File: src/rtl/edge_event_arbiter.sv
// -----------------------------------------------------------------------------
// edge_event_arbiter
//
// Purpose: detects rising edges on NCH level inputs. Each edge becomes a
// pending event. Pending events are presented one at a time on a
// valid/ready output, in round-robin order. An edge that arrives while its
// channel already has an unconsumed pending event is discarded, and the
// channel's sticky overflow flag is set.
//
// Optional feature (macro EDGE_ARB_DROP_CNT_EN): adds the drop_cnt output,
// a saturating 8-bit count of all discarded events.
//
// Ports:
//   clk        in   single clock, rising edge
//   reset      in   asynchronous, active-high reset
//   level      in   NCH per-channel level inputs, synchronous to clk
//   evt_valid  out  an event is presented on evt_id
//   evt_ready  in   consumer accepts the event (evt_valid && evt_ready)
//   evt_id     out  channel index of the presented event
//   ovf        out  sticky per-channel dropped-event flags
//   ovf_clr    in   one-cycle pulse that clears ovf (and drop_cnt)
//   state_o    out  per-channel detector states, channel 0 in [1:0]
//   drop_cnt   out  [EDGE_ARB_DROP_CNT_EN only] saturating drop total
//
// Detector states:
//   state | meaning
//   ZERO  | level seen low (or post-reset)
//   EDGE  | first cycle high; emits a one-cycle tick
//   ONE   | level still high; no further ticks
// -----------------------------------------------------------------------------
module edge_event_arbiter #(
    parameter int NCH = 4,
    parameter int IDW = $clog2(NCH)
) (
    input  logic             clk,
    input  logic             reset,
    input  logic [NCH-1:0]   level,
    output logic             evt_valid,
    input  logic             evt_ready,
    output logic [IDW-1:0]   evt_id,
    output logic [NCH-1:0]   ovf,
    input  logic             ovf_clr,
    output logic [2*NCH-1:0] state_o
`ifdef EDGE_ARB_DROP_CNT_EN
    ,
    output logic [7:0]       drop_cnt
`endif
);

    typedef enum logic [1:0] {
        ZERO = 2'd0,
        EDGE = 2'd1,
        ONE  = 2'd2
    } det_state_t;

    logic [NCH-1:0]   w_tick;
    logic [NCH-1:0]   r_pend;
    logic             r_evt_valid;
    logic [IDW-1:0]   r_evt_id;
    logic [IDW-1:0]   r_ptr;
    logic [NCH-1:0]   r_ovf;

    logic             w_load;
    logic [2*NCH-1:0] w_pend2;
    logic [NCH-1:0]   w_rot;
    logic             w_found;
    logic [IDW-1:0]   w_off;
    logic [IDW:0]     w_sum;
    logic [IDW-1:0]   w_sel;
    logic [IDW-1:0]   w_ptr_nxt;
    logic [NCH-1:0]   w_clr;
    logic [NCH-1:0]   w_drop;

    // Per-channel Moore edge detectors.
    for (genvar g = 0; g < NCH; g++) begin : g_det
        det_state_t r_state;

        always_ff @(posedge clk or posedge reset) begin
            if (reset) begin
                r_state <= ZERO;
            end else begin
                case (r_state)
                    ZERO:    if (level[g]) r_state <= EDGE;
                    EDGE:    r_state <= level[g] ? ONE : ZERO;
                    ONE:     if (!level[g]) r_state <= ZERO;
                    default: r_state <= ZERO;
                endcase
            end
        end

        assign w_tick[g]          = (r_state == EDGE);
        assign state_o[2*g +: 2]  = r_state;
    end

    // The output register may take a new event when it is empty or the
    // current one is being accepted at this edge.
    assign w_load = !r_evt_valid || evt_ready;

    // Round-robin search: rotate pend so the pointer channel sits at bit 0,
    // find the lowest set bit, then map the offset back to a channel index.
    always_comb begin
        w_pend2 = {r_pend, r_pend} >> r_ptr;
        w_rot   = w_pend2[NCH-1:0];
        w_found = 1'b0;
        w_off   = '0;
        for (int i = NCH - 1; i >= 0; i--) begin
            if (w_rot[i]) begin
                w_found = 1'b1;
                w_off   = IDW'(i);
            end
        end
        w_sum = {1'b0, r_ptr} + {1'b0, w_off};
        if (w_sum >= (IDW+1)'(NCH)) begin
            w_sum = w_sum - (IDW+1)'(NCH);
        end
        w_sel     = w_sum[IDW-1:0];
        w_ptr_nxt = (w_sel == IDW'(NCH - 1)) ? '0 : w_sel + IDW'(1);
    end

    assign w_clr  = (w_load && w_found) ? (NCH'(1) << w_sel) : '0;
    // A tick is lost only if its pend bit survives this edge.
    assign w_drop = w_tick & r_pend & ~w_clr;

    always_ff @(posedge clk or posedge reset) begin
        if (reset) begin
            r_pend      <= '0;
            r_evt_valid <= 1'b0;
            r_evt_id    <= '0;
            r_ptr       <= '0;
            r_ovf       <= '0;
        end else begin
            r_pend <= (r_pend & ~w_clr) | w_tick;
            // Clear first, then OR in drops, so a drop in the clear cycle wins.
            r_ovf  <= (ovf_clr ? '0 : r_ovf) | w_drop;
            if (w_load) begin
                r_evt_valid <= w_found;
                if (w_found) begin
                    r_evt_id <= w_sel;
                    r_ptr    <= w_ptr_nxt;
                end
            end
        end
    end

    assign evt_valid = r_evt_valid;
    assign evt_id    = r_evt_id;
    assign ovf       = r_ovf;

`ifdef EDGE_ARB_DROP_CNT_EN
    logic [7:0] r_drop_cnt;
    logic [3:0] w_drop_num;
    logic [8:0] w_cnt_sum;

    always_comb begin
        w_drop_num = '0;
        for (int i = 0; i < NCH; i++) begin
            w_drop_num = w_drop_num + {3'b000, w_drop[i]};
        end
        w_cnt_sum = {1'b0, (ovf_clr ? 8'd0 : r_drop_cnt)} + {5'b00000, w_drop_num};
    end

    always_ff @(posedge clk or posedge reset) begin
        if (reset) begin
            r_drop_cnt <= '0;
        end else begin
            r_drop_cnt <= w_cnt_sum[8] ? 8'hFF : w_cnt_sum[7:0];
        end
    end

    assign drop_cnt = r_drop_cnt;
`endif

endmodule

File: config.mk
export PLATFORM = asap7
export DESIGN_NAME = edge_event_arbiter
export DESIGN_NICKNAME = d
export VERILOG_FILES = /design/src/rtl/edge_event_arbiter.sv
export SDC_FILE = /design/constraint.sdc
export NUM_CORES = 1
export LEC_CHECK = 0
export ABC_AREA = 1
export BUFFER_PORTS_ARGS = -buffer_cell BUFx2_ASAP7_75t_R
export CAP_MARGIN = 5
export CORE_MARGIN = 0.75
export CORE_UTILIZATION = 55
export CORNER = BC
export DETAILED_ROUTE_END_ITERATION = 12
export PLACE_DENSITY = 0.76
export SYNTH_ARGS = -nofsm -noshare
export SYNTH_HDL_FRONTEND = slang
export SYNTH_SLANG_ARGS = --single-unit
File: constraint.sdc
# times in ps, capacitances in fF
create_clock -name clk -period 280 [get_ports clk]
set_input_delay 14 -clock clk [delete_from_list [all_inputs] [get_ports clk]]
set_output_delay 14 -clock clk [all_outputs]
set_load 3 [all_outputs]
==> results.md, run 1 <==
* Launching point of the worst reg2reg path: r_ptr[0]
* Fmax at 4090 MHz
* Routed vias at 1379
* Setup TNS at 0 ps
* Via density at 5.47
* Layout filler cell count at 204
* Starting density of the core at 56.5%
* Final Max Tran Viols at 0
* Unique masters post-synth at 23
* Wire length on M3 at 177 microns
* Kind of critical path: reg -> reg
* Worst hold path type: in -> reg
* Avg Inst Size Synth at 0.132 sq um
* Ant. Diodes at 0
* Run status: finished, final reports clean
* Data arrival, critical path at 267 ps
* Total CTS buffers at 3
* Clk buf depth at 2
* Routed wl M4 at 16 microns
* Unrepaired setup endpoints after global routing: false
* Starting DRT DRC Count at 6
* DP Wirelength at 273 microns
* R2R setup slack at 35 ps
* Top cell by count, worst path: NAND2x2
* Seq/Total Area, Yosys at 39.3%
* Nets@finish at 217
* Core footprint at 35.9 sq um
* Ys Warns at 1
* Final wirelength at 318 microns
* Worst hold stages at 3
* Area leader, netlist: DFFASRHQNx1
* P_leak at 12.1 nW
* CTS root buf: BUFx2
* DIE AREA at 57.3 sq um
* FP Rows at 22
* Htree depth at 1
* Min-delay src: level[2]
* Slew @ Worst Pin at 128 ps
* Worst R2R Path Depth at 11
* DRC violations left at 0
* Hold WS at 1.13 ps
* Fin cells at 252
* Max IR drop VDD at 8.01 mV
* Hold Path Sink: g_det[2].r_state[0]
* Vias in the first global route at 1408
* Ys async rst share at 100%
* Max-Cap Viols at 0
* Synth top cells by count: INVx1 (28), DFFASRHQNx1 (21), NAND2x1 (20)
* Ordered cell list for the critical path: BUFx3 > NAND2x2 > AOI21x1 > NOR2x2 > NOR2x2 > NAND2x2 > AND2x4 > NAND2x2 > AOI21x1 > INVx2 > NAND2x2
* Most repeated cell in the gate-level netlist after synthesis: INVx1
* CTS tree: built
* Global-route wire length before repair at 567 microns
* Rel. slew slack at 59.8%
* Area Overhead vs Synth at 22.6%
* Post-CTS sizing at 0
* Routed Antenna Nets at 0
* Crit path max-delay family: simple AND/OR/NAND/NOR gates
* Global-route usage over all layers at 7.63%
* Die Y at 7.57 microns
* Startpoint Class: register
* Final Hold Vio Count at 0
* Crit-path max FO at 7
* Buf/Inv on CP at 2
* Layout cell share with drive strength beyond 1 at 27.9%
* DRT M2 WL at 112 microns
* Placed insts at 241
* Sink Count at 21
* FF-to-FF End: r_ptr[1]
* Max Clock Skew at 2.77 ps
* Cell Area, Synth at 20.3 sq um
* GR Overflow Total at 0
* Die Span X at 7.57 microns
* Drt pass-1 iters at 2
* Main flop type after synthesis: DFFASRHQNx1
* Fin crit share at 87.4%
* Critical path's largest stage delay at 63 ps
* Port buffer count at 22
* Placer Congestion at 0.506
* Clock latency on the worst-skew pair at 34 ps
* Fin crit period at 245 ps
* Crit-path slowest cell: DFFASRHQNx1
* #FFs+latches synth at 21
* Synth top area share at 39.3%
* Final Setup Violations at 0
* Worst-path clk slew at 25 ps
* Largest net degree at the start of global routing at 22
* Pwr per Cell Area at 27500 nW/um^2
* DR WL/cell at 1.26 microns
* Synth top area cells: DFFASRHQNx1 (39%), OAI21x1 (9.8%), NAND2x1 (8.6%)
* Cell count after synthesis at 154
* Crit. End Element: register
* Worst endpoint required time at 302 ps
* Number of top-level pins at 23
==> metrics by stage <==
step	total power, W	util (%)	cell area, sq um	setup slack, ps
after floorplan	0.000578	-	21.2	53.9
after global placement	0.000631	67.0	24.1	40.2
after detailed placement	0.000637	67.0	24.1	38.3
after CTS	0.000689	69.2	24.9	34.8
after global routing	0.000714	69.2	24.9	26.3
final	0.000685	69.2	24.9	35.2
==> cell usage in the layout, fill, tap and decap left out <==
master,n
NAND3x1,2
OAI21x1,17
OAI22x1,1
AOI21x1,12
NOR3x1,1
TIEHIx1,21
AO21x2,1
AO21x1,6
NOR2x2,3
BUFx2,33
AND2x2,1
XOR2x1,1
INVx2,3
INVx1,28
NOR2x1,13
NAND2x1,20
NAND2x2,7
OR2x2,1
AND2x4,2
OA21x2,4
AND3x1,7
DFFASRHQNx1,21
BUFx3,3
==> kinds of logic (layout without fill, tap and decap cells) <==
kind of cell	Yosys count	count (layout)	share of synthesized area, %
DFF	21	21	39.3
AOI/OAI and AO/OA	41	41	22.5
and+or+nand+nor	57	57	29.1
xor gates and xnor gates	1	1	0.863
buffers and inverters	33	67	8.05
other	1	21	0.216
==> sequential cells by signal (all words and copies together), names as in the netlist <==
name and flops:
evt_id 2, evt_valid 1, r_pend 4, g_det.r_state 8, r_ptr 2, ovf 4
==> final cells by class <==
cell class	instances	area, sq um	area share, %
well taps	44	1.28	5.16
multi-input cells	99	10.6	42.8
inverters	31	1.40	5.63
flip-flops and latches	21	7.96	32.0
clock buffers	4	0.292	1.17
tie cells	21	0.919	3.69
repair buffers	32	2.38	9.55
==> where the power goes <==
part | leakage [nW] | switching (W) | internal [W]
clock network | 0.174 | 0.0000329 | 0.0000192
registers | 2.42 | 0.0000366 | 0.000150
logic | 9.50 | 0.000292 | 0.000154
==> layer usage <==
| metal | vias up | part of all wire (%) | global-route usage, % |
|---|---|---|---|
| M7 | - | 0 | 0 |
| M6 | 0 | 0 | 0 |
| M5 | 0 | 3.8 | 2.76 |
| M4 | 16 | 5.0 | 1.81 |
| M3 | 47 | 56 | 17.5 |
| M2 | 752 | 35 | 14.8 |
| M1 | 564 | - | - |
==> worst min-delay path, stage by stage <==
cell and delay, ps:
BUFx2 11, BUFx2 14, AND3x1 12
==> worst max path at each step <==
stage               slack [ps]  startpoint        to  cells past startpoint
floorplan                   54    r_ptr[0]  r_ptr[1]                     11
global placement            40    r_ptr[0]  r_ptr[1]                     11
detailed placement          38    r_ptr[0]  r_ptr[1]                     11
CTS                         35    r_ptr[0]  r_ptr[1]                     11
global route                26    r_ptr[0]  r_ptr[1]                     11
finish                      35    r_ptr[0]  r_ptr[1]                     11
==> what timing repair did <==
action	in CTS	in global routing
endpoints found under the hold margin	10	0
setup buffers	0	0
hold buffers	7	0
Power figures use the tool's default switching activity.
==> run 2, diff against run 1 <==
Settings changed: BUFFER_PORTS_ARGS -buffer_cell BUFx2_ASAP7_75t_R to default, DONT_BUFFER_PORTS from default to 1, PLACE_DENSITY 0.76 to 0.7.
==> run 2 against run 1 <==
Net effect:
- register-to-register slack got worse by 18 ps
- clock-buffer cell count did not move
- setup slack got worse by 18 ps
- sequential share of layout area rose by 0.73 points
- global-route usage rose by 0.34 points
- critical endpoint is now ovf[3]
- highest routed layer unchanged
- critical path depth did not move
- die area did not move
- cell count fell by 4.0%
==> results.md, run 2 (synthesis results as in run 1) <==
* Final Setup Violations at 0
* Routed vias at 1356
* Clock network power share at 10.4%
* Die Span X at 7.57 microns
* Worst-path clk slew at 26 ps
* Data arrival, critical path at 288 ps
* Crit-path max FO at 9
* Area of all sequential standard cells at 7.96 sq um
* Fin crit share at 93.9%
* Startpoint Class: register
* DRC violations left at 0
* Post-CTS sizing at 0
* DP Area at 22.6 sq um
* Top cell by count, worst path: NAND2x1
* Total CTS buffers at 3
* Buf/Inv on CP at 2
* DR WL/cell at 1.38 microns
* Worst hold path type: in -> reg
* Run status: finished, final reports clean
* Crit. End Element: register
* Fin cells at 242
* Number of top-level pins at 23
* Clock latency on the worst-skew pair at 35 ps
* Critical path's largest stage delay at 74 ps
* Port buffer count at 0
* CTS tree: built
* Most frequent cells in the layout: INVx1 (28), BUFx2 (21), DFFASRHQNx1 (21), TIEHIx1 (21), NAND2x1 (20)
* Ant. Diodes at 0
* Routed Antenna Nets at 0
* Fmax at 3800 MHz
* Fin crit period at 263 ps
* P_int at 0.000334 W
* Setup TNS at 0 ps
* Max-Cap Viols at 0
* Area Overhead vs Synth at 19.9%
* Reg with most FFs: g_det.r_state
* Global-route usage over all layers at 7.97%
* Layout cell share with drive strength beyond 1 at 24.2%
* Logic pwr share at 61.6%
* Final Hold Vio Count at 0
* Nets@finish at 207
* Starting density of the core at 56.5%
* Max Clock Skew at 2.82 ps
* Sink Count at 21
* Via density at 5.60
* Htree depth at 1
* Rel. slew slack at 62.1%
* Final Cell Area at 24.3 sq um
* Kind of critical path: reg -> reg
* Final Max Tran Viols at 0
* Hold_buf cts at 18
* DP Wirelength at 278 microns
* Post-CTS setup buffers at 0
* Final wirelength at 335 microns
* Clk buf depth at 2
* Placer Congestion at 0.505
* GR Overflow Total at 0
* Crit-path slowest cell: DFFASRHQNx1
* Layout filler cell count at 202
* Largest net degree at the start of global routing at 22
* Sw Pwr at 0.000363 W
* Crit path max-delay family: simple AND/OR/NAND/NOR gates
* Pwr per Cell Area at 28700 nW/um^2
* Sw Share at 52.0%
* CTS root buf: BUFx2
* Max IR drop VDD at 7.12 mV
* P_leak at 11.8 nW
* Core footprint at 35.9 sq um
* Max reg flops at 8
* Worst endpoint required time at 305 ps
* Multi-input gate area at 10.6 sq um
* Slew @ Worst Pin at 121 ps
* Global-route wire length before repair at 583 microns
* Ordered cell list for the critical path: NAND2x1 > INVx1 > OAI21x1 > NAND2x1 > NAND2x1 > NAND2x2 > XOR2x1 > NAND2x1 > OAI21x1 > OAI22x1 > BUFx2
* Vias in the first global route at 1384
* Most common cell after layout, fill and taps aside: INVx1
* Starting DRT DRC Count at 29
* FP Rows at 22
* Unrepaired setup endpoints after global routing: false
* Placed insts at 220
* Sequential fraction of design power at 28.0%
* Die Y at 7.57 microns
* DIE AREA at 57.3 sq um
* Drt pass-1 iters at 3
run 2: changes by cell type in the layout (fill, tap and decap cells not counted), sizes merged:
| cell | previous run | this run |
|---|---|---|
| BUF | 36 | 26 |
run 2: tightest hold or removal path: stages:
cell     delay [ps]
OR2x2            12
AND2x4           18
OAI21x1           7
run 2: power groups by stage:
stage / Combinational (W) / Sequential [W] / Clock (W)
floorplan: 0.000392 / 0.000186 / 0
global placement: 0.000417 / 0.000197 / 0
detailed placement: 0.000421 / 0.000199 / 0
CTS: 0.000432 / 0.000195 / 0.0000740
global route: 0.000451 / 0.000198 / 0.0000772
finish: 0.000429 / 0.000195 / 0.0000728
run 2: per-layer routing:
metal  vias up  wire (microns)  track usage, %  part of all wire [%]
M1         544               -               -                     -
M2         735             114            15.8                    34
M3          59             192            18.7                    57
M4          18              20            1.88                   6.0
M5           0               8            1.99                   2.4
M6           0               0               0                     0
M7           -               0               0                     0
run 2: layout make-up:
cell class	count	area share, %
Multi-Input combinational cell	99	43.8
Clock buffer	4	1.86
Timing Repair Buffer	22	6.83
Inverter	31	5.76
Tap cell	44	5.28
Sequential cell	21	32.7
Tie cell	21	3.78
run 2: metrics by stage:
step	worst slack, ps	util (%)	hold slack [ps]	total power, W
after global placement	26.1	62.8	9.24	0.000614
after global routing	6.51	67.7	1.17	0.000726
after floorplan	53.9	-	8.89	0.000578
after detailed placement	23.3	62.8	9.29	0.000619
final	17.0	67.7	2.02	0.000697
after CTS	17.2	67.7	1.30	0.000701
run 2: path summary, 6_finish.rpt:
kind	start	to	slack (ps)	depth (start not counted)
worst min register to register	r_pend[2]	r_pend[2]	47	1
min in group asynchronous	reset	g_det[3].r_state[1]	5	2
worst max-delay path	r_ptr[0]	ovf[3]	17	11
max in group asynchronous	reset	evt_id[1]	255	2
worst min-delay path	evt_ready	r_ptr[0]	2	3
worst max register to register	r_ptr[0]	ovf[3]	17	11
==> run 3, diff against run 2 <==
Settings changed: CTS_CLUSTER_SIZE from default to 30, SETUP_SLACK_MARGIN from default to 30.0.
==> run 3 against run 2 <==
Net effect:
- setup slack gained 21 ps
- sequential share of layout area shrank 0.62 points
- critical path depth grew 1
- global-route usage grew 0.067 points
- highest routed layer unchanged
- clock skew grew 0.066 ps
- cell count grew 1.7%
- clock power is essentially flat
- largest cell class unchanged
- core utilization grew 1.3 points
- clock-buffer cell count is the same
- sequential cell count is the same
- design area grew 1.9%
==> results.md, run 3 (synthesis results as in run 1) <==
* Run status: finished, final reports clean
* Clk buf depth at 2
* Layout cell share with drive strength beyond 1 at 26.2%
* P_leak at 12.2 nW
* Routed Antenna Nets at 0
* Worst-path clk slew at 26 ps
* Sw Pwr at 0.000371 W
* Max Clock Skew at 2.88 ps
* Startpoint Class: register
* Nets@finish at 211
* Global-route usage over all layers at 8.03%
* Port buffer count at 0
* Pwr per Cell Area at 29100 nW/um^2
* Max reg flops at 8
* Starting density of the core at 56.5%
* Multi-input gate area at 10.7 sq um
* Rel. slew slack at 61.2%
* Global-route wire length before repair at 587 microns
* Reg with most FFs: g_det.r_state
* Worst endpoint required time at 305 ps
* Unrepaired setup endpoints after global routing: false
* Largest net degree at the start of global routing at 22
* P_int at 0.000350 W
* R2R setup slack at 38 ps
* Area Overhead vs Synth at 22.2%
* Routed vias at 1392
* Buf/Inv on CP at 3
* DR WL/cell at 1.40 microns
* Ant. Diodes at 0
* CTS tree: built
* Most frequent cells in the layout: INVx1 (28), BUFx2 (21), DFFASRHQNx1 (21), TIEHIx1 (21), NAND2x1 (19)
* Final Max Tran Viols at 0
* Pwr Total at 0.000722 W
* CTS root buf: BUFx2
* Data arrival, critical path at 267 ps
* Sink Count at 21
* Drt pass-1 iters at 3
* DRC violations left at 0
* Die Y at 7.57 microns
* Slew @ Worst Pin at 124 ps
* FP Rows at 22
* Vias in the first global route at 1383
* Number of top-level pins at 23
* Final Cell Area at 24.8 sq um
* Logic pwr share at 64.4%
* Die Span X at 7.57 microns
* DP Wirelength at 278 microns
* Crit-path slowest cell: DFFASRHQNx1
* Fin crit share at 86.3%
* Crit-path max FO at 8
* Via density at 5.66
* Max-Cap Viols at 0
* Critical path's largest stage delay at 49 ps
* Placer Congestion at 0.505
* Ordered cell list for the critical path: BUFx6f > INVx2 > NAND2x1 > AOI21x1 > NOR2x2 > NOR2x2 > NAND2x2 > XOR2x1 > NAND2x1 > OAI21x1 > OAI22x1 > BUFx2
* Starting DRT DRC Count at 27
* Total CTS buffers at 3
* Kind of critical path: reg -> reg
* Most common cell after layout, fill and taps aside: INVx1
* DIE AREA at 57.3 sq um
* Final wirelength at 345 microns
* Setup TNS at 0 ps
* Fmax at 4140 MHz
* Sequential fraction of design power at 25.5%
* Crit path max-delay family: simple AND/OR/NAND/NOR gates
* Area of all sequential standard cells at 7.96 sq um
* Htree depth at 1
* Final Setup Violations at 0
* Sw Share at 51.4%
* Clock latency on the worst-skew pair at 35 ps
* Hold WS at 2.04 ps
* Layout filler cell count at 200
* GR Overflow Total at 0
* Final Hold Vio Count at 0
* Worst hold path type: in -> reg
* DP Area at 22.6 sq um
* Max IR drop VDD at 7.28 mV
* Crit. End Element: register
* Core footprint at 35.9 sq um
* Clock network power share at 10.1%
* Fin crit period at 242 ps
[run 3: changes by cell type in the layout (fill, tap and decap cells not counted), sizes merged]
cell	before	now
BUF	26	30
[run 3: worst paths after layout]
check                      startpoint             endpoint  cells after the start
max                          r_ptr[0]               ovf[3]                     12
min                         evt_ready             r_ptr[0]                      3
max reg2reg                  r_ptr[0]               ovf[3]                     12
min reg2reg                 r_pend[2]            r_pend[2]                      1
max in group asynchronous       reset  g_det[0].r_state[0]                      2
min in group asynchronous       reset  g_det[3].r_state[1]                      2
[run 3: area by class of cell]
cell class | instances | share of cell area [%]
multi-input cells | 99 | 43.2
repair buffers | 26 | 8.35
clock buffers | 4 | 1.82
inverters | 31 | 5.65
tie cells | 21 | 3.71
well taps | 44 | 5.18
flip-flops and latches | 21 | 32.1
[run 3: power groups by stage]
stage	registers, W	logic [W]	clock network [W]
floorplan	0.000186	0.000392	0
global placement	0.000197	0.000417	0
detailed placement	0.000199	0.000421	0
CTS	0.000187	0.000451	0.0000740
global route	0.000186	0.000486	0.0000772
finish	0.000184	0.000465	0.0000728
[run 3: what timing repair did]
item                                   CTS  global route
pin swaps                                0             1
endpoints found under the hold margin   34             0
setup endpoints to repair                8             4
gates resized for setup                  0             1
hold buffers                            18             0
setup buffers                            2             2
cloned                                   0             0
[run 3: per-layer routing]
metal  track usage [%]  up-vias  routed length [microns]
M6                   0        0                        0
M5                2.14        0                        8
M7                   0        -                        0
M3                18.7       54                      197
M1                   -      552                        -
M2                15.9      768                      121
M4                1.88       18                       18
[run 3: through the flow]
stage | setup WS (ps) | cells | utilization [%]
global placement | 26.1 | 220 | 62.8
detailed placement | 23.3 | 220 | 62.8
finish | 38.3 | 246 | 69.0
CTS | 37.4 | 244 | 68.3
floorplan | 53.9 | 174 | -
global route | 30.1 | 246 | 69.0
[run 3: worst min-delay path, stage by stage]
cell and delay (ps):
OR2x2 12, AND2x4 18, OAI21x1 7
